==> src/rtl/motor_ramp_pkg.sv <==
// Shared types and constants for the motor arming / slew stage.
// Imported by the interface, the slew limiter and the top level.
package motor_pkg;

  localparam int SPD_W = 11;

  typedef logic [SPD_W-1:0] spd_t;

  typedef enum logic [1:0] {
    OFF,
    ARM,
    RUN,
    SPINDN
  } motor_state_t;

  localparam spd_t SPD_IDLE = 11'h000;

endpackage

==> src/rtl/motor_ramp_if.sv <==
// Command/status bundle between the flight controller side and motor_ramp.
// master drives arm/kill/commands, slave returns speeds and qualifiers.
interface motor_ramp_if;
  import motor_pkg::*;

  logic arm_req;
  logic kill;
  spd_t frnt_cmd;
  spd_t bck_cmd;
  spd_t lft_cmd;
  spd_t rght_cmd;
  spd_t frnt_spd;
  spd_t bck_spd;
  spd_t lft_spd;
  spd_t rght_spd;
  logic motors_off;
  logic armed;

  modport master (
    output arm_req, kill,
    output frnt_cmd, bck_cmd, lft_cmd, rght_cmd,
    input  frnt_spd, bck_spd, lft_spd, rght_spd,
    input  motors_off, armed
  );

  modport slave (
    input  arm_req, kill,
    input  frnt_cmd, bck_cmd, lft_cmd, rght_cmd,
    output frnt_spd, bck_spd, lft_spd, rght_spd,
    output motors_off, armed
  );

endinterface

==> src/rtl/motor_ramp_slew_lim.sv <==
// Per-motor slew limiter: moves toward target by at most STEP per tick,
// snapping onto the target once within STEP; clr zeroes at once.
module slew_lim
  import motor_pkg::*;
#(
  parameter int STEP = 8
) (
  input  logic clk,
  input  logic rst,
  input  logic tick,
  input  logic clr,
  input  spd_t target,
  output spd_t spd
);

  localparam logic [SPD_W:0] STEP_X = (SPD_W+1)'(STEP);
  localparam spd_t           STEP_S = SPD_W'(STEP);

  spd_t spd_q;
  spd_t spd_d;
  logic signed [SPD_W:0] diff;
  logic [SPD_W:0] mag;

  always_comb begin
    diff  = $signed({1'b0, target}) - $signed({1'b0, spd_q});
    mag   = diff[SPD_W] ? $unsigned(-diff) : $unsigned(diff);
    spd_d = spd_q;
    if (clr) begin
      spd_d = SPD_IDLE;
    end else if (tick) begin
      if (mag <= STEP_X)    spd_d = target;
      else if (diff[SPD_W]) spd_d = spd_q - STEP_S;
      else                  spd_d = spd_q + STEP_S;
    end
  end

  always_ff @(posedge clk) begin
    if (rst) spd_q <= SPD_IDLE;
    else     spd_q <= spd_d;
  end

  assign spd = spd_q;

endmodule

==> src/rtl/motor_ramp.sv <==
// Arm -> hold -> run -> spin-down sequencer with per-motor slew limiting
// feeding the four-motor ESC block.
module motor_ramp
  import motor_pkg::*;
#(
  parameter int RAMP_DIV = 4096,
  parameter int STEP     = 8,
  parameter int ARM_CYC  = 1 << 20
) (
  input logic clk,
  input logic rst,
  motor_ramp_if.slave bus
);

  localparam int ACW = $clog2(ARM_CYC);
  localparam int TCW = $clog2(RAMP_DIV);
  localparam logic [ACW-1:0] ARM_LAST  = ACW'(ARM_CYC - 1);
  localparam logic [TCW-1:0] TICK_LAST = TCW'(RAMP_DIV - 1);

  motor_state_t state_q, state_d;
  logic [ACW-1:0] arm_cnt_q, arm_cnt_d;
  logic [TCW-1:0] tick_cnt_q, tick_cnt_d;
  logic motors_off_q, motors_off_d;
  logic armed_q, armed_d;
  logic spin_q, spin_d;
  logic tick, clr, all_zero;
  spd_t cmd [4];
  spd_t tgt [4];
  spd_t spd [4];

  assign cmd[0] = bus.frnt_cmd;
  assign cmd[1] = bus.bck_cmd;
  assign cmd[2] = bus.lft_cmd;
  assign cmd[3] = bus.rght_cmd;

  assign all_zero = (spd[0] == SPD_IDLE) && (spd[1] == SPD_IDLE) &&
                    (spd[2] == SPD_IDLE) && (spd[3] == SPD_IDLE);

  always_comb begin
    state_d = state_q;
    unique case (state_q)
      OFF: if (bus.arm_req) state_d = ARM;
      ARM: begin
        if (!bus.arm_req)            state_d = OFF;
        else if (arm_cnt_q == ARM_LAST) state_d = RUN;
      end
      RUN: if (!bus.arm_req) state_d = SPINDN;
      SPINDN: begin
        if (bus.arm_req) state_d = RUN;
        else if (all_zero) state_d = OFF;
      end
      default: state_d = OFF;
    endcase
    // Kill overrides every other transition.
    if (bus.kill) state_d = OFF;
  end

  always_comb begin
    spin_q = (state_q == RUN) || (state_q == SPINDN);
    spin_d = (state_d == RUN) || (state_d == SPINDN);
    tick   = spin_q && (tick_cnt_q == TICK_LAST);
    clr    = !spin_d;

    tick_cnt_d = '0;
    if (spin_q && spin_d && !tick) tick_cnt_d = tick_cnt_q + 1'b1;

    arm_cnt_d = '0;
    if (state_q == ARM && state_d == ARM) arm_cnt_d = arm_cnt_q + 1'b1;

    motors_off_d = (state_d == OFF);
    armed_d      = spin_d;

    for (int i = 0; i < 4; i++) begin
      tgt[i] = (state_q == RUN) ? cmd[i] : SPD_IDLE;
    end
  end

  always_ff @(posedge clk) begin
    if (rst) begin
      state_q      <= OFF;
      arm_cnt_q    <= '0;
      tick_cnt_q   <= '0;
      motors_off_q <= 1'b1;
      armed_q      <= 1'b0;
    end else begin
      state_q      <= state_d;
      arm_cnt_q    <= arm_cnt_d;
      tick_cnt_q   <= tick_cnt_d;
      motors_off_q <= motors_off_d;
      armed_q      <= armed_d;
    end
  end

  for (genvar g = 0; g < 4; g++) begin : g_slew
    slew_lim #(
      .STEP (STEP)
    ) u_slew (
      .clk    (clk),
      .rst    (rst),
      .tick   (tick),
      .clr    (clr),
      .target (tgt[g]),
      .spd    (spd[g])
    );
  end

  assign bus.frnt_spd   = spd[0];
  assign bus.bck_spd    = spd[1];
  assign bus.lft_spd    = spd[2];
  assign bus.rght_spd   = spd[3];
  assign bus.motors_off = motors_off_q;
  assign bus.armed      = armed_q;

endmodule

==> src/flat_wrapper.sv <==
// flat-port wrapper written by rule: the top's interface ports become plain ports
module motor_ramp_flat import motor_pkg::*;
#(
  parameter int RAMP_DIV = 4096,
  parameter int STEP     = 8,
  parameter int ARM_CYC  = 1 << 20
)
  (clk, rst, bus_arm_req, bus_kill, bus_frnt_cmd, bus_bck_cmd, bus_lft_cmd, bus_rght_cmd, bus_frnt_spd, bus_bck_spd, bus_lft_spd, bus_rght_spd, bus_motors_off, bus_armed);
  motor_ramp_if bus_i ();
  input logic clk;
  input logic rst;
  input wire logic [$bits(bus_i.arm_req)-1:0] bus_arm_req;
  input wire logic [$bits(bus_i.kill)-1:0] bus_kill;
  input wire logic [$bits(bus_i.frnt_cmd)-1:0] bus_frnt_cmd;
  input wire logic [$bits(bus_i.bck_cmd)-1:0] bus_bck_cmd;
  input wire logic [$bits(bus_i.lft_cmd)-1:0] bus_lft_cmd;
  input wire logic [$bits(bus_i.rght_cmd)-1:0] bus_rght_cmd;
  output wire logic [$bits(bus_i.frnt_spd)-1:0] bus_frnt_spd;
  output wire logic [$bits(bus_i.bck_spd)-1:0] bus_bck_spd;
  output wire logic [$bits(bus_i.lft_spd)-1:0] bus_lft_spd;
  output wire logic [$bits(bus_i.rght_spd)-1:0] bus_rght_spd;
  output wire logic [$bits(bus_i.motors_off)-1:0] bus_motors_off;
  output wire logic [$bits(bus_i.armed)-1:0] bus_armed;
  assign bus_i.arm_req = bus_arm_req;
  assign bus_i.kill = bus_kill;
  assign bus_i.frnt_cmd = bus_frnt_cmd;
  assign bus_i.bck_cmd = bus_bck_cmd;
  assign bus_i.lft_cmd = bus_lft_cmd;
  assign bus_i.rght_cmd = bus_rght_cmd;
  assign bus_frnt_spd = bus_i.frnt_spd;
  assign bus_bck_spd = bus_i.bck_spd;
  assign bus_lft_spd = bus_i.lft_spd;
  assign bus_rght_spd = bus_i.rght_spd;
  assign bus_motors_off = bus_i.motors_off;
  assign bus_armed = bus_i.armed;
  motor_ramp #(.RAMP_DIV(RAMP_DIV), .STEP(STEP), .ARM_CYC(ARM_CYC)) u_core (.clk(clk), .rst(rst), .bus(bus_i));
endmodule
==> config.mk <==
export PLATFORM = ihp-sg13g2
export DESIGN_NAME = motor_ramp_flat
export DESIGN_NICKNAME = d
export VERILOG_FILES = /design/src/rtl/motor_ramp_pkg.sv /design/src/rtl/motor_ramp_if.sv /design/src/rtl/motor_ramp_slew_lim.sv /design/src/rtl/motor_ramp.sv /design/src/flat_wrapper.sv
export SDC_FILE = /design/constraint.sdc
export NUM_CORES = 1
export LEC_CHECK = 0
export BUFFER_PORTS_ARGS = -buffer_cell sg13g2_buf_2
export CORE_ASPECT_RATIO = 0.8
export CORE_MARGIN = 25
export CORE_UTILIZATION = 40
export DETAILED_ROUTE_END_ITERATION = 16
export HOLD_SLACK_MARGIN = 0.08
export SETUP_SLACK_MARGIN = 0.3
export SLEW_MARGIN = 0
export SYNTH_ARGS = -nofsm -noshare
export SYNTH_HDL_FRONTEND = slang
export SYNTH_SLANG_ARGS = --single-unit
==> constraint.sdc <==
create_clock -name clk -period 8.7 [get_ports clk]
set_input_delay 0.435 -clock clk [delete_from_list [all_inputs] [get_ports clk]]
set_output_delay 0.435 -clock clk [all_outputs]
set_load 0.01 [all_outputs]
# After elaboration in Yosys (flattened, before gate mapping)
# Cells that the tools add are included.
word_totals:
  ff_bits: 80
  input_bits: 48
  output_inout_bits: 46
classes:
  addsub: 18
  n_lt_le_gt_ge: 4
  n_eq_ne: 8
  muxes: 24
  bitwise: 3
  reduce_logical: 19
op_table:
  columns: ["op", "count"]
  rows:
  - ["2-to-1 mux 11 bit", 12]
  - ["<= comparator 12 x 4 -> 1 bit (second input constant)", 4]
  - ["2-to-1 mux 12 bit", 4]
  - ["negator 12 bit", 4]
  - ["subtractor 11 x 11 -> 12 bit", 4]
  - ["adder 11 x 4 -> 11 bit (second input constant)", 4]
  - ["zero test 11 bit", 4]
  - ["subtractor 11 x 4 -> 11 bit (second input constant)", 4]
  - ["adder 20 x 1 -> 20 bit (second input constant)", 1]
  - ["equality test 20 bit (second input constant)", 1]
  - ["2-to-1 mux 2 bit", 7]
  - ["adder 12 x 1 -> 12 bit (second input constant)", 1]
  - ["equality test 12 bit (second input constant)", 1]
  - ["equality test 2 bit (second input constant)", 4]
  - ["case mux 2 bit (4 select lines)", 1]
  - ["logical AND 1 bit", 7]
  - ["OR reduction 2 bit", 3]
  - ["equality test 2 x 1 -> 1 bit (second input constant)", 2]
  - ["zero test 2 bit", 2]
  - ["inverter 1 bit", 3]
  - ["logical OR 1 bit", 2]
  - ["zero test 1 bit", 1]

# Depth between registers and ports, before layout
# Gate-level depths: netlist (run 1).
logic_depth:
  word_depth: 14
  ltp_mapped: 22
  mapped_depth_nobuf: 14

# Cells and area by module
# Synthesis (run 1) repeated with hierarchy kept, for this count alone.
hier_totals:
  cells_unflattened: 1336
  area_unflattened_um2: 16836.6
modules_own_cells:
  columns: ["mod", "n_inst", "cells_per_inst", "area_per_inst_um2"]
  rows:
  - ["slew_lim", 4, 270, 3214.9]
  - ["motor_ramp", 1, 256, 3977.2]

# Worst setup path after synthesis (run 1)
# OpenSTA, ideal clock, no wires.
synth_path:
  path_kind: "input to register"
  from: "in bus_bck_cmd[0]"
  to: "reg u_core.g_slew[1].u_slew.spd_q[4]"
  arrival_time_ps: 2702
  setup_slack_ps: 5859
  path_stages: 17
  path_cell_list: "nor2b_1 > o21ai_1 > a22oi_1 > buf_1 > a21oi_1 > nor4_2 > a221oi_1 > nor3_2 > mux2_1 > a221oi_1 > and4_1 > a21o_1 > buf_1 > or2_1 > buf_2 > mux2_1 > nor4_1"
synth_between:
  elab_chain_len: 6
  word_cells_on_any_way: 7
  classes_between: "add/sub (2); order compare (1); mux (4)"
synth_lines:
  columns: ["item", "line", "text"]
  rows:
  - ["start: declaration", "flat_wrapper.sv:15", "input wire logic [$bits(bus_i.bck_cmd)-1:0] bus_bck_cmd;"]
  - ["2-to-1 mux 11 bit (*)", "motor_ramp.sv:74", "tgt[i] = (state_q == RUN) ? cmd[i] : SPD_IDLE;"]
  - ["subtractor 11 x 11 -> 12 bit (*)", "motor_ramp_slew_lim.sv:25", "diff = $signed({1'b0, target}) - $signed({1'b0, spd_q});"]
  - ["negator 12 bit", "motor_ramp_slew_lim.sv:26", "mag = diff[SPD_W] ? $unsigned(-diff) : $unsigned(diff);"]
  - ["2-to-1 mux 12 bit", "motor_ramp_slew_lim.sv:26", null]
  - ["<= comparator 12 x 4 -> 1 bit", "motor_ramp_slew_lim.sv:31", "if (mag <= STEP_X) spd_d = target;"]
  - ["2-to-1 mux 11 bit (*)", "motor_ramp_slew_lim.sv:31", null]
  - ["end signal: assignment", "motor_ramp_slew_lim.sv:39", "else spd_q <= spd_d;"]
  - ["end: declaration", "motor_ramp_slew_lim.sv:19", "spd_t spd_q;"]
# Mark *: on every way between the ends. The rest lies on a longest branch, timed or not.
# A chain may end at the register's enable or synchronous reset.

# Worst setup path after layout (run 1)
layout_path:
  from: "reg u_core.state_q[0]"
  to: "reg u_core.g_slew[3].u_slew.spd_q[0]"
layout_between:
  elab_chain_len: 8
  word_cells_on_any_way: 26
  classes_between: "add/sub (2); order compare (1); eq/ne (5); mux (12); bitwise (1); reduce/logical (5)"
layout_lines:
  columns: ["item", "line", "text"]
  rows:
  - ["start: declaration", "motor_ramp.sv:20", "motor_state_t state_q, state_d;"]
  - ["start signal: assignment", "motor_ramp.sv:86", "state_q <= state_d;"]
  - ["branches (longest 8 deep; another with subtractor 11 x 11 -> 12 bit)", null, null]
  - ["end signal: assignment", "motor_ramp_slew_lim.sv:39", null]
  - ["end: declaration", "motor_ramp_slew_lim.sv:19", null]
# Several ways; the timed one is not identified.

==> metrics.md, run 1 <==
| Metric | Value |
|---|---|
| Switching power total | 0.139 mW |
| Power per Cell Area | 54.3 nW/µm² |
| Max_cap viols | 0 |
| Max_slew headroom | 78.2% |
| Die W | 268 µm |
| Seq pwr share | 53.7% |
| Skew final | 5.26 ps |
| Core ar. | 37000 µm² |
| Initial Util | 41.2% |
| Largest net degree at the start of global routing | 17 |
| Post-Syn Area | approximately 15000 µm² |
| Failing checks | max-fanout violations |
| Clk pin slew, worst setup/hold paths | 30 ps |
| Cells after synthesis | between 1000 and 1500 |
| Vias | 8647 |
| CTS tree | built |
| Input/output buffers | 93 |
| Resized Gates After CTS | 0 |
| Area grow syn2layout | 10.7% |
| Metal2 usage | 16.8% |
| Worst Setup End Kind | flip-flop |
| DP HPWL | 28400 µm |
| Int Pwr | 0.776 mW |
| Layout cell share with drive strength beyond 1 | 8.79% |
| Post-Route WL | 34900 µm |
| Worst-Margin Slew | 546 ps |
| Finished Cell Area | approximately 17000 µm² |
| Count of different cell masters after synthesis | 42 |
| Critical path data required time | approximately 8900 ps |
| Yosys top cell area share | 25.4% |
| Synth Register Bits | 79 |
| DR iter-0 viols | 447 |
| Setup crit start kind | flip-flop |
| Final worst-path cycle share | 41.6% |
| Highest clock rate | 276 MHz |
| Cell Rows | 45 |
| DRC violations left | 0 |
| Setup TNS | 0 ps |
| Die height | 225 µm |
| First-pass GRT wire length | around 54000 µm |
| Via density | a little over 6 |
| Combinational power share | 2.7% |
| Peak supply drop | 0.00196 V |
| Vias in the first global route | around 8600 |
| Longest Clk Path Bufs | 2 |
| GR peak layer | Metal2 |
| Fin cells | 1410 |
| Inserted Diodes | 0 |
| Arrival time worst endpoint | 3790 ps |
| Sequential share of the synthesized area | 25.4% |
| CP Cell Sequence | nand2b_2 > buf_1 > nor2_1 > a221oi_1 > a21o_1 > a221oi_1 > o21ai_1 > nand3_1 > a221oi_1 > buf_1 > a22oi_1 > a221oi_1 > buf_1 > buf_1 > nand2_1 > nand2_1 > a21oi_1 |
| Placer Congestion | around 0.53 |
| RSZ-0062 raised after global routing | no |
| N_taps | 0 |
| H-tree levels | 4 |
| Cell Area, Placed | between 15000 and 20000 µm² |
| Antenna violations before repair | 0 |
| Power share of the clock group | 43.6% |
| Sw Share | 15.1% |
| Slowest CP cell | a221oi_1 |
| Io pins | 94 |
| Setup violators final | 0 |
| TritonRoute pass-1 iters | 4 |
| Crit path max-delay family | compound AO/OA/AOI/OAI gates |
| Final hold viol count | 0 |
| Metal3 Usage GRT | between 10% and 20% |
| CP peak stage delay | 480 ps |
| Final Max Slew Viols | 0 |
| Top cell type by total area after synthesis | dfrbpq_1 |
| Average size of a mapped cell | 12.2 µm² |
| Crit path kind | flip-flop to flip-flop |
| Buf/Inv on CP | 4 |
| Routed Antenna Nets | 0 |
| P_leak | 1310 nW |
| Root Buffer | buf_8 |
| Dpl cells | 1392 |
| Worst skew pair latency | 300 ps |
| Max-fanout violation count | 1 |
| Hold buffers post-CTS | 0 |
| Worst hold path class | input port to flip-flop |
| GR Util All Layers | under 10% |
| Setup Buffers After CTS | 0 |
| Clk sinks | 79 |
| Status | complete, but fails checks |
| YS warnings | 1 |
| Shortest period the worst path allows | 3620 ps |
| Routed WL per cell | 24.7 µm |
| Total grt overflow | 0 |
| Final #Nets | 1459 |
| Critical Path Fanout Max | 8 |
| Total die area | around 60000 µm² |
| CTS buffer count | 17 |
| Metal4 Use GR | 0.0639% |
| Synth area leaders | dfrbpq_1 (25%), nor2_1 (6.6%), nand2_1 (5.7%), a21oi_1 (5.6%), o21ai_1 (5.6%) |
==> flip-flops by register name, summed over array words and instances (netlist names) <==
signal                    cells
u_core.arm_cnt_q             20
u_core.bus.motors_off         1
u_core.g_slew.u_slew.spd     44
u_core.state_q                2
u_core.tick_cnt_q            12
==> routing by layer <==
| metal | wire length (µm) | vias up |
|---|---|---|
| Metal5 | 5 | - |
| Metal4 | 809 | 2 |
| Metal3 | 16800 | 156 |
| Metal1 | - | 4586 |
| Metal2 | 17200 | 3903 |
==> cell usage in the layout, fill, tap and decap left out, types with 42 or more instances in the layout <==
cell type / instances
a21oi_1: 94
a22oi_1: 44
and2_1: 58
buf_1: 89
buf_2: 93
dfrbpq_1: 79
inv_1: 57
nand2_1: 119
nand3_1: 63
nor2_1: 138
nor3_1: 42
o21ai_1: 94
tiehi: 79
xnor2_1: 54
==> logic make-up (layout without fill, tap and decap cells) <==
kind of cell,after synthesis,count (layout),synth area share [%]
AO/OA/AOI/OAI,281,281,18.7
other,1,79,0.0476
XOR/XNOR,71,71,6.77
multiplexers,32,32,3.84
AND/OR/NAND/NOR,612,612,35.5
flip-flops,79,79,25.4
buffers and inverters,170,256,9.73
==> cell type report <==
type,count,area [µm²]
fillers,2372,20100
repair buffers,182,1490
inverters,56,305
flip-flops and latches,79,3870
multi-input cells,996,9870
tie cells,79,573
clock inverters,1,5.44
clock buffers,17,749
==> path summary, 6_finish.rpt <==
path,start,to,slack (ps),cells past startpoint
max,u_core.state_q[0],u_core.g_slew[3].u_slew.spd[0],5080,17
max reg2reg,u_core.state_q[0],u_core.g_slew[3].u_slew.spd[0],5080,17
min,bus_arm_req,u_core.state_q[0],290,2
min reg2reg,u_core.tick_cnt_q[0],u_core.tick_cnt_q[0],300,1
==> Yosys cell counts, drive strengths merged <==
cell type  instances
a21o              22
a21oi             95
a221oi            26
a22oi             44
and2              59
and3              12
and4               5
buf              114
dfrbpq            79
inv               56
mux2              32
nand2            120
nand2b            38
nand3             63
nand3b            11
nand4             33
nor2             138
nor2b             29
nor3              44
nor4              17
o21ai             94
or2               26
or3               12
or4                5
tiehi              1
xnor2             54
xor2              17
==> power groups by stage <==
stage                     Combinational, mW  Sequential (mW)  Clock [mW]
after floorplan                      0.0119            0.496           0
after global placement               0.0233            0.496           0
after detailed placement             0.0236            0.496           0
after CTS                            0.0237            0.492       0.407
after global routing                 0.0276            0.492       0.423
final                                0.0244            0.492       0.399
==> metrics by stage <==
| stage | total power, mW | utilization [%] | hold WS (ps) | setup slack (ps) |
|---|---|---|---|---|
| final | 0.916 | 45.6 | 294 | 5080 |
| after global routing | 0.942 | 45.6 | 282 | 4790 |
| after CTS | 0.922 | 45.6 | 273 | 5140 |
| after detailed placement | 0.520 | 43.6 | 295 | 5010 |
| after global placement | 0.520 | 43.6 | 288 | 5130 |
| after floorplan | 0.508 | - | 270 | 5860 |
(Power assumes the default switching activity.)
==> inputs of run 2 (changes only) <==
Clock period 8.7 ns to 3.1 ns, I/O delays scaled along.
==> run 2 against run 1 <==
- the run still ends with max-fanout violations unresolved
- clock-buffer cell count unchanged
- die area unchanged
- global-route usage increased by 0.16 points
- flip-flop and latch count unchanged
- total power increased to 2.8 times the previous value
- combinational power increased to 3.1 times the previous value
- non-clock buffer count increased by 112
- final cell count increased by 7.9%
- routed wire length increased by 5.9%
- sequential power increased to 2.8 times the previous value
- utilization increased by 3.5 points
- critical endpoint is now u_core.g_slew[1].u_slew.spd[2]
==> metrics.md, run 2 (synthesis gave the netlist of run 1 again) <==
| Metric | Value |
|---|---|
| Status | complete, but fails checks (unchanged) |
| Failing checks | max-fanout violations (unchanged) |
| Most frequent cells in the layout | buf_1 (153), nor2_1 (135), buf_2 (121) (was nor2_1 (138), nand2_1 (119), a21oi_1 (94), o21ai_1 (94), buf_2 (93)) |
| Skew final | 7.95 ps (was 5.26 ps) |
| TritonRoute pass-1 iters | 4 (unchanged) |
| CTS buffer count | 17 (unchanged) |
| Peak supply drop | 0.00365 V (was 0.00196 V) |
| Shortest period the worst path allows | 2810 ps (was 3620 ps) |
| Cell Rows | 45 (unchanged) |
| Antenna violations before repair | 0 (unchanged) |
| Final worst-path cycle share | 90.7% (was 41.6%) |
| Routed WL per cell | 24.2 µm (was 24.7 µm) |
| Max_cap viols | 0 (unchanged) |
| Highest clock rate | 356 MHz (was 276 MHz) |
| Crit path kind | flip-flop to flip-flop (unchanged) |
| Via density | 6.10 (was 6.13) |
| Clk pin slew, worst setup/hold paths | 30 ps (about the same) |
| Clk sinks | 79 (unchanged) |
| Core ar. | 37000 µm² (unchanged) |
| Inserted Diodes | 0 (unchanged) |
| DP HPWL | 28600 µm (was 28400 µm) |
| Critical path data required time | 3270 ps (was 8870 ps) |
| Routed Antenna Nets | 0 (unchanged) |
| Setup crit start kind | flip-flop (unchanged) |
| Largest net degree at the start of global routing | 17 (unchanged) |
| Total die area | 60200 µm² (unchanged) |
| Worst Setup End Kind | flip-flop (unchanged) |
| Final hold viol count | 0 (unchanged) |
| DR iter-0 viols | 589 (was 447) |
| Io pins | 94 (unchanged) |
| Final Max Slew Viols | 0 (unchanged) |
| Most common cell after layout, fill and taps aside | buf_1 (was nor2_1) |
| First-pass GRT wire length | 55400 µm (was 54200 µm) |
| Total grt overflow | 0 (unchanged) |
| N_taps | 0 (unchanged) |
| Post-Route WL | 36900 µm (was 34900 µm) |
| Arrival time worst endpoint | 2980 ps (was 3790 ps) |
| Worst hold path class | input port to flip-flop (unchanged) |
| CTS tree | built (unchanged) |
| Vias | 9289 (was 8647) |
| P_leak | 1250 nW (was 1310 nW) |
| Placer Congestion | 0.516 (was 0.525) |
| Die height | 225 µm (unchanged) |
| DRC violations left | 0 (unchanged) |
| Vias in the first global route | 8829 (was 8632) |
| Initial Util | 41.2% (unchanged) |
| Setup violators final | 0 (unchanged) |
| Worst-Margin Slew | 356 ps (was 546 ps) |
| Final #Nets | 1571 (was 1459) |
| Die W | 268 µm (unchanged) |
| GR Util All Layers | 7.59% (was 7.43%) |
| Longest Clk Path Bufs | 2 (unchanged) |
| Layout cell share with drive strength beyond 1 | 13.5% (was 8.79%) |
| Largest register FFs | 44 (unchanged) |
| Area grow syn2layout | 19.2% (was 10.7%) |
| Root Buffer | buf_8 (unchanged) |
| Power per Cell Area | 142 nW/µm² (was 54.3 nW/µm²) |
| Setup TNS | 0 ps (unchanged) |
| H-tree levels | 4 (unchanged) |
| Input/output buffers | 93 (unchanged) |
| Fin cells | 1522 (was 1410) |
| Critical Path Fanout Max | 6 (was 8) |
| Max-fanout violation count | 1 (unchanged) |
| Max_slew headroom | 85.8% (was 78.2%) |
| RSZ-0062 raised after global routing | yes (was no) |
| Worst skew pair latency | 300 ps (about the same) |
| Dpl cells | 1415 (was 1392) |
## run 2: cell count changes in the layout (fill, tap and decap cells not counted), moves of 6 or more
cell     delta
buf_2      +28
a21oi_2    +11
nand2_1     -6
a21oi_1    -11
buf_8      +13
buf_1      +64
nand2_2     +6
## run 2: worst paths after layout
| check | from | slack, ps | depth (start not counted) | to |
|---|---|---|---|---|
| max reg2reg | u_core.state_q[0] | 290 | 22 | u_core.g_slew[1].u_slew.spd[2] |
| max | u_core.state_q[0] | 290 | 22 | u_core.g_slew[1].u_slew.spd[2] |
| min | bus_lft_cmd[2] | 100 | 3 | u_core.g_slew[2].u_slew.spd[2] |
| min reg2reg | u_core.tick_cnt_q[0] | 300 | 1 | u_core.tick_cnt_q[0] |
## run 2: stage by stage
stage | hold slack (ps) | setup WS [ps] | util [%] | power [mW] | instance area (µm²)
after floorplan | 227 | 321 | - | 1.43 | 15800
after CTS | 84.2 | 287 | 46.7 | 2.59 | 17300
after global routing | 88.5 | 116 | 49.1 | 2.64 | 18200
after global placement | 288 | 159 | 44.0 | 1.46 | 16300
final | 95.4 | 287 | 49.1 | 2.57 | 18200
after detailed placement | 296 | 77.0 | 44.0 | 1.46 | 16300
## run 2: critical path: stages, from the launching register on
cell,delay [ps]
dfrbpq_2,200
nand2b_2,130
buf_2,100
buf_1,60
nor2_1,30
a22oi_1,140
buf_2,140
a21oi_2,60
buf_2,90
nor4_2,190
a221oi_1,170
nor3_2,160
buf_4,130
buf_8,70
mux2_1,170
a21oi_1,140
nand2_2,90
a21oi_2,110
buf_8,100
o21ai_1,130
buf_1,100
or2_1,110
a21oi_2,60
## run 2: final cells by class
type	count	area, µm²
repair buffers	294	2620
tie cells	79	573
flip-flops and latches	79	3880
multi-input cells	996	10000
inverters	56	307
clock inverters	1	5.44
fillers	2309	18800
clock buffers	17	749
## run 2: power breakdown
| group | internal, mW | switching, mW |
|---|---|---|
| registers | 1.38 | 0.000444 |
| logic | 0.0293 | 0.0460 |
| clock network | 0.773 | 0.343 |
| total | 2.18 | 0.389 |
## run 2: per-layer routing
metal	GRT usage, %	wire length [µm]	vias to the layer above
Metal5	0	0	-
Metal4	0	1000	0
Metal3	13.1	17000	235
Metal2	17.6	18900	4239
Metal1	-	-	4815
## run 2: timing repair
| item | in CTS | in global routing |
|---|---|---|
| hold buffers | 4 | 0 |
| pin swaps | 13 | 61 |
| setup endpoints to repair | 43 | 44 |
| endpoints found under the hold margin | 4 | 0 |
| resized for setup | 12 | 71 |
| setup buffers | 17 | 68 |
==> inputs of run 3 (changes only) <==
Settings changed: CORE_UTILIZATION 40 to 50, PLACE_DENSITY from default to 0.72.
==> run 3 against run 2 <==
- critical endpoint is now u_core.g_slew[1].u_slew.spd[10]
- the flow still finishes with violations (max-fanout violations)
- final area is 0.22% lower
- utilization is 13 points higher
- first-iteration DRC count is 8.1% higher
- largest cell class unchanged
- via count is 2.3% higher
==> metrics.md, run 3 (synthesis gave the netlist of run 1 again) <==
| Metric | Value |
|---|---|
| Total die area | 50500 µm² (was 60200 µm²) |
| Longest Clk Path Bufs | 2 (unchanged) |
| Buf/Inv on CP | 4 (was 8) |
| Worst hold stages | 3 (unchanged) |
| Crit path kind | input port to flip-flop (was flip-flop to flip-flop) |
| Via density | 6.25 (was 6.10) |
| Area grow syn2layout | 19.0% (was 19.2%) |
| Critical path data required time | 3270 ps (about the same) |
| Routed Antenna Nets | 0 (unchanged) |
| Worst skew pair latency | 300 ps (about the same) |
| Placer Congestion | 0.505 (was 0.516) |
| DR iter-0 viols | 637 (was 589) |
| Vias | 9505 (was 9289) |
| Total grt overflow | 0 (unchanged) |
| Vias in the first global route | 8893 (was 8829) |
| Root Buffer | buf_8 (unchanged) |
| Failing checks | max-fanout violations (unchanged) |
| GR Util All Layers | 8.79% (was 7.59%) |
| Status | complete, but fails checks (unchanged) |
| Metal3 WL | 16100 µm (was 17000 µm) |
| Peak supply drop | 0.00488 V (was 0.00365 V) |
| Max_cap viols | 0 (unchanged) |
| Setup violators final | 0 (unchanged) |
| Io pins | 94 (unchanged) |
| Wl on Metal2 | 18100 µm (was 18900 µm) |
| # fillers | 1658 (was 2309) |
| Final worst-path cycle share | 91.1% (was 90.7%) |
| Core ar. | 29400 µm² (was 37000 µm²) |
| Cell Rows | 40 (was 45) |
| Die W | 245 µm (was 268 µm) |
| N_taps | 0 (unchanged) |
| Max_slew headroom | 88.3% (was 85.8%) |
| Most frequent cells in the layout | buf_1 (158), nor2_1 (130), nand2_1 (114), buf_2 (114), o21ai_1 (94) (was buf_1 (153), nor2_1 (135), buf_2 (121)) |
| Highest clock rate | 354 MHz (was 356 MHz) |
| Routed WL per cell | 23.5 µm (was 24.2 µm) |
| Input/output buffers | 93 (unchanged) |
| Setup crit start kind | input port (was flip-flop) |
| Final #Nets | 1571 (unchanged) |
| CP peak stage delay | 390 ps (was 200 ps) |
| Shortest period the worst path allows | 2820 ps (was 2810 ps) |
| DP HPWL | 27300 µm (was 28600 µm) |
| Largest net degree at the start of global routing | 17 (unchanged) |
| Initial Util | 51.8% (was 41.2%) |
| Most common cell after layout, fill and taps aside | buf_1 (unchanged) |
| CTS tree | built (unchanged) |
| Worst Setup End Kind | flip-flop (unchanged) |
| WL Metal4 | 1580 µm (was 1000 µm) |
| Setup TNS | 0 ps (unchanged) |
| Pwr Total | 2.57 mW (about the same) |
| Largest register FFs | 44 (unchanged) |
| Crit path depth | 18 (was 22) |
| Final hold viol count | 0 (unchanged) |
| Skew final | 12.0 ps (was 7.95 ps) |
| Slowest CP cell | dlygate4sd3_1 (was dfrbpq_2) |
| Layout cell share with drive strength beyond 1 | 12.8% (was 13.5%) |
| Clk pin slew, worst setup/hold paths | 30 ps (about the same) |
| Worst hold path class | input port to flip-flop (unchanged) |
| H-tree levels | 4 (unchanged) |
| RSZ-0062 raised after global routing | yes (unchanged) |
| Final Max Slew Viols | 0 (unchanged) |
| Max-fanout violation count | 1 (unchanged) |
| P_leak | 789 nW (was 1250 nW) |
| Inserted Diodes | 0 (unchanged) |
| Post-Route WL | 35800 µm (was 36900 µm) |
| First-pass GRT wire length | 54700 µm (was 55400 µm) |
| CP Cell Sequence | dlygate4sd3_1 > buf_8 > nor2_1 > o21ai_1 > a22oi_1 > a21oi_2 > nor4_2 > a221oi_1 > nor3_2 > mux2_1 > a221oi_1 > and4_1 > a21o_1 > buf_1 > buf_1 > nor2_2 > or4_1 > nand3_1 (was nand2b_2 > buf_2 > buf_1 > nor2_1 > a22oi_1 > buf_2 > a21oi_2 > buf_2 > nor4_2 > a221oi_1 > nor3_2 > buf_4 > buf_8 > mux2_1 > a21oi_1 > nand2_2 > a21oi_2 > buf_8 > o21ai_1 > buf_1 > or2_1 > a21oi_2) |
| Arrival time worst endpoint | 2990 ps (was 2980 ps) |
| DRC violations left | 0 (unchanged) |
| Antenna violations before repair | 0 (unchanged) |
| Worst-Margin Slew | 293 ps (was 356 ps) |
| Die height | 206 µm (was 225 µm) |
| R2R depth | 21 (was 22) |
| CTS buffer count | 17 (unchanged) |
| Critical Path Fanout Max | 6 (unchanged) |
| Crit path max-delay family | compound AO/OA/AOI/OAI gates (unchanged) |
| Clk sinks | 79 (unchanged) |
| TritonRoute pass-1 iters | 5 (was 4) |
| Power per Cell Area | 142 nW/µm² (about the same) |
-- run 3: cell types whose count changed in the layout (fill, tap and decap cells not counted), moves of 4 or more --
cell | previous run | this run
buf_2 | 121 | 114
buf_8 | 14 | 7
buf_1 | 153 | 158
buf_4 | 3 | 8
nor2_1 | 135 | 130
nor2_2 | 3 | 8
a21oi_1 | 83 | 87
a21oi_2 | 12 | 8
dlygate4sd3_1 | 4 | 8
nor4_1 | 14 | 10
nor4_2 | 3 | 7
-- run 3: per-stage QoR --
step	cell area [µm²]	cells	util [%]	setup WS, ps	hold WS [ps]
after floorplan	15800	1324	-	321	227
final	18100	1522	61.7	277	91.6
after CTS	17400	1467	59.3	276	88.2
after global routing	18100	1522	61.7	157	81.8
after detailed placement	16300	1410	55.4	63.1	304
after global placement	16300	1410	55.4	124	287
-- run 3: timing repair --
item / 4_1_cts / 5_1_grt
setup buffers: 31 / 55
hold buffers: 8 / 0
setup endpoints to repair: 44 / 44
hold endpoints to repair: 6 / 0
resized for setup: 8 / 57
pin swaps: 17 / 72
-- run 3: per-layer routing --
layer   vias up  GRT usage [%]  part of all wire, %
Metal1     4813              -                    -
Metal3      338           14.6                   45
Metal4        5         0.0172                  4.4
Metal2     4349           21.3                   50
Metal5        -              0                0.098
-- run 3: worst paths after layout --
path | start | end | slack [ps]
worst min-delay path | bus_lft_cmd[2] | u_core.g_slew[2].u_slew.spd[2] | 90
worst max-delay path | bus_bck_cmd[0] | u_core.g_slew[1].u_slew.spd[10] | 280
worst min register to register | u_core.tick_cnt_q[0] | u_core.tick_cnt_q[0] | 310
worst max register to register | u_core.state_q[0] | u_core.g_slew[1].u_slew.spd[8] | 300
-- run 3: worst reg2reg max path, delay by kind of cell, from the launching register on --
family | cells | stage delay (ps)
buffers and inverters | 7 | 640
AND/OR/NAND/NOR | 7 | 780
AO/OA/AOI/OAI | 7 | 1030
flip-flops | 1 | 210
-- run 3: layout make-up --
class / instances / area, µm² / share of cell area (%)
repair buffers: 294 / 2570 / 14.2
clock inverters: 1 / 5.44 / 0.0300
tie cells: 79 / 573 / 3.16
flip-flops and latches: 79 / 3880 / 21.4
multi-input cells: 996 / 10000 / 55.4
inverters: 56 / 305 / 1.68
clock buffers: 17 / 749 / 4.13
-- run 3: power breakdown --
group | total, mW | switching (mW) | internal, mW
Combinational | 0.0760 | 0.0442 | 0.0316
Sequential | 1.38 | 0.000748 | 1.38
Clock | 1.11 | 0.340 | 0.772
Total | 2.57 | 0.385 | 2.18
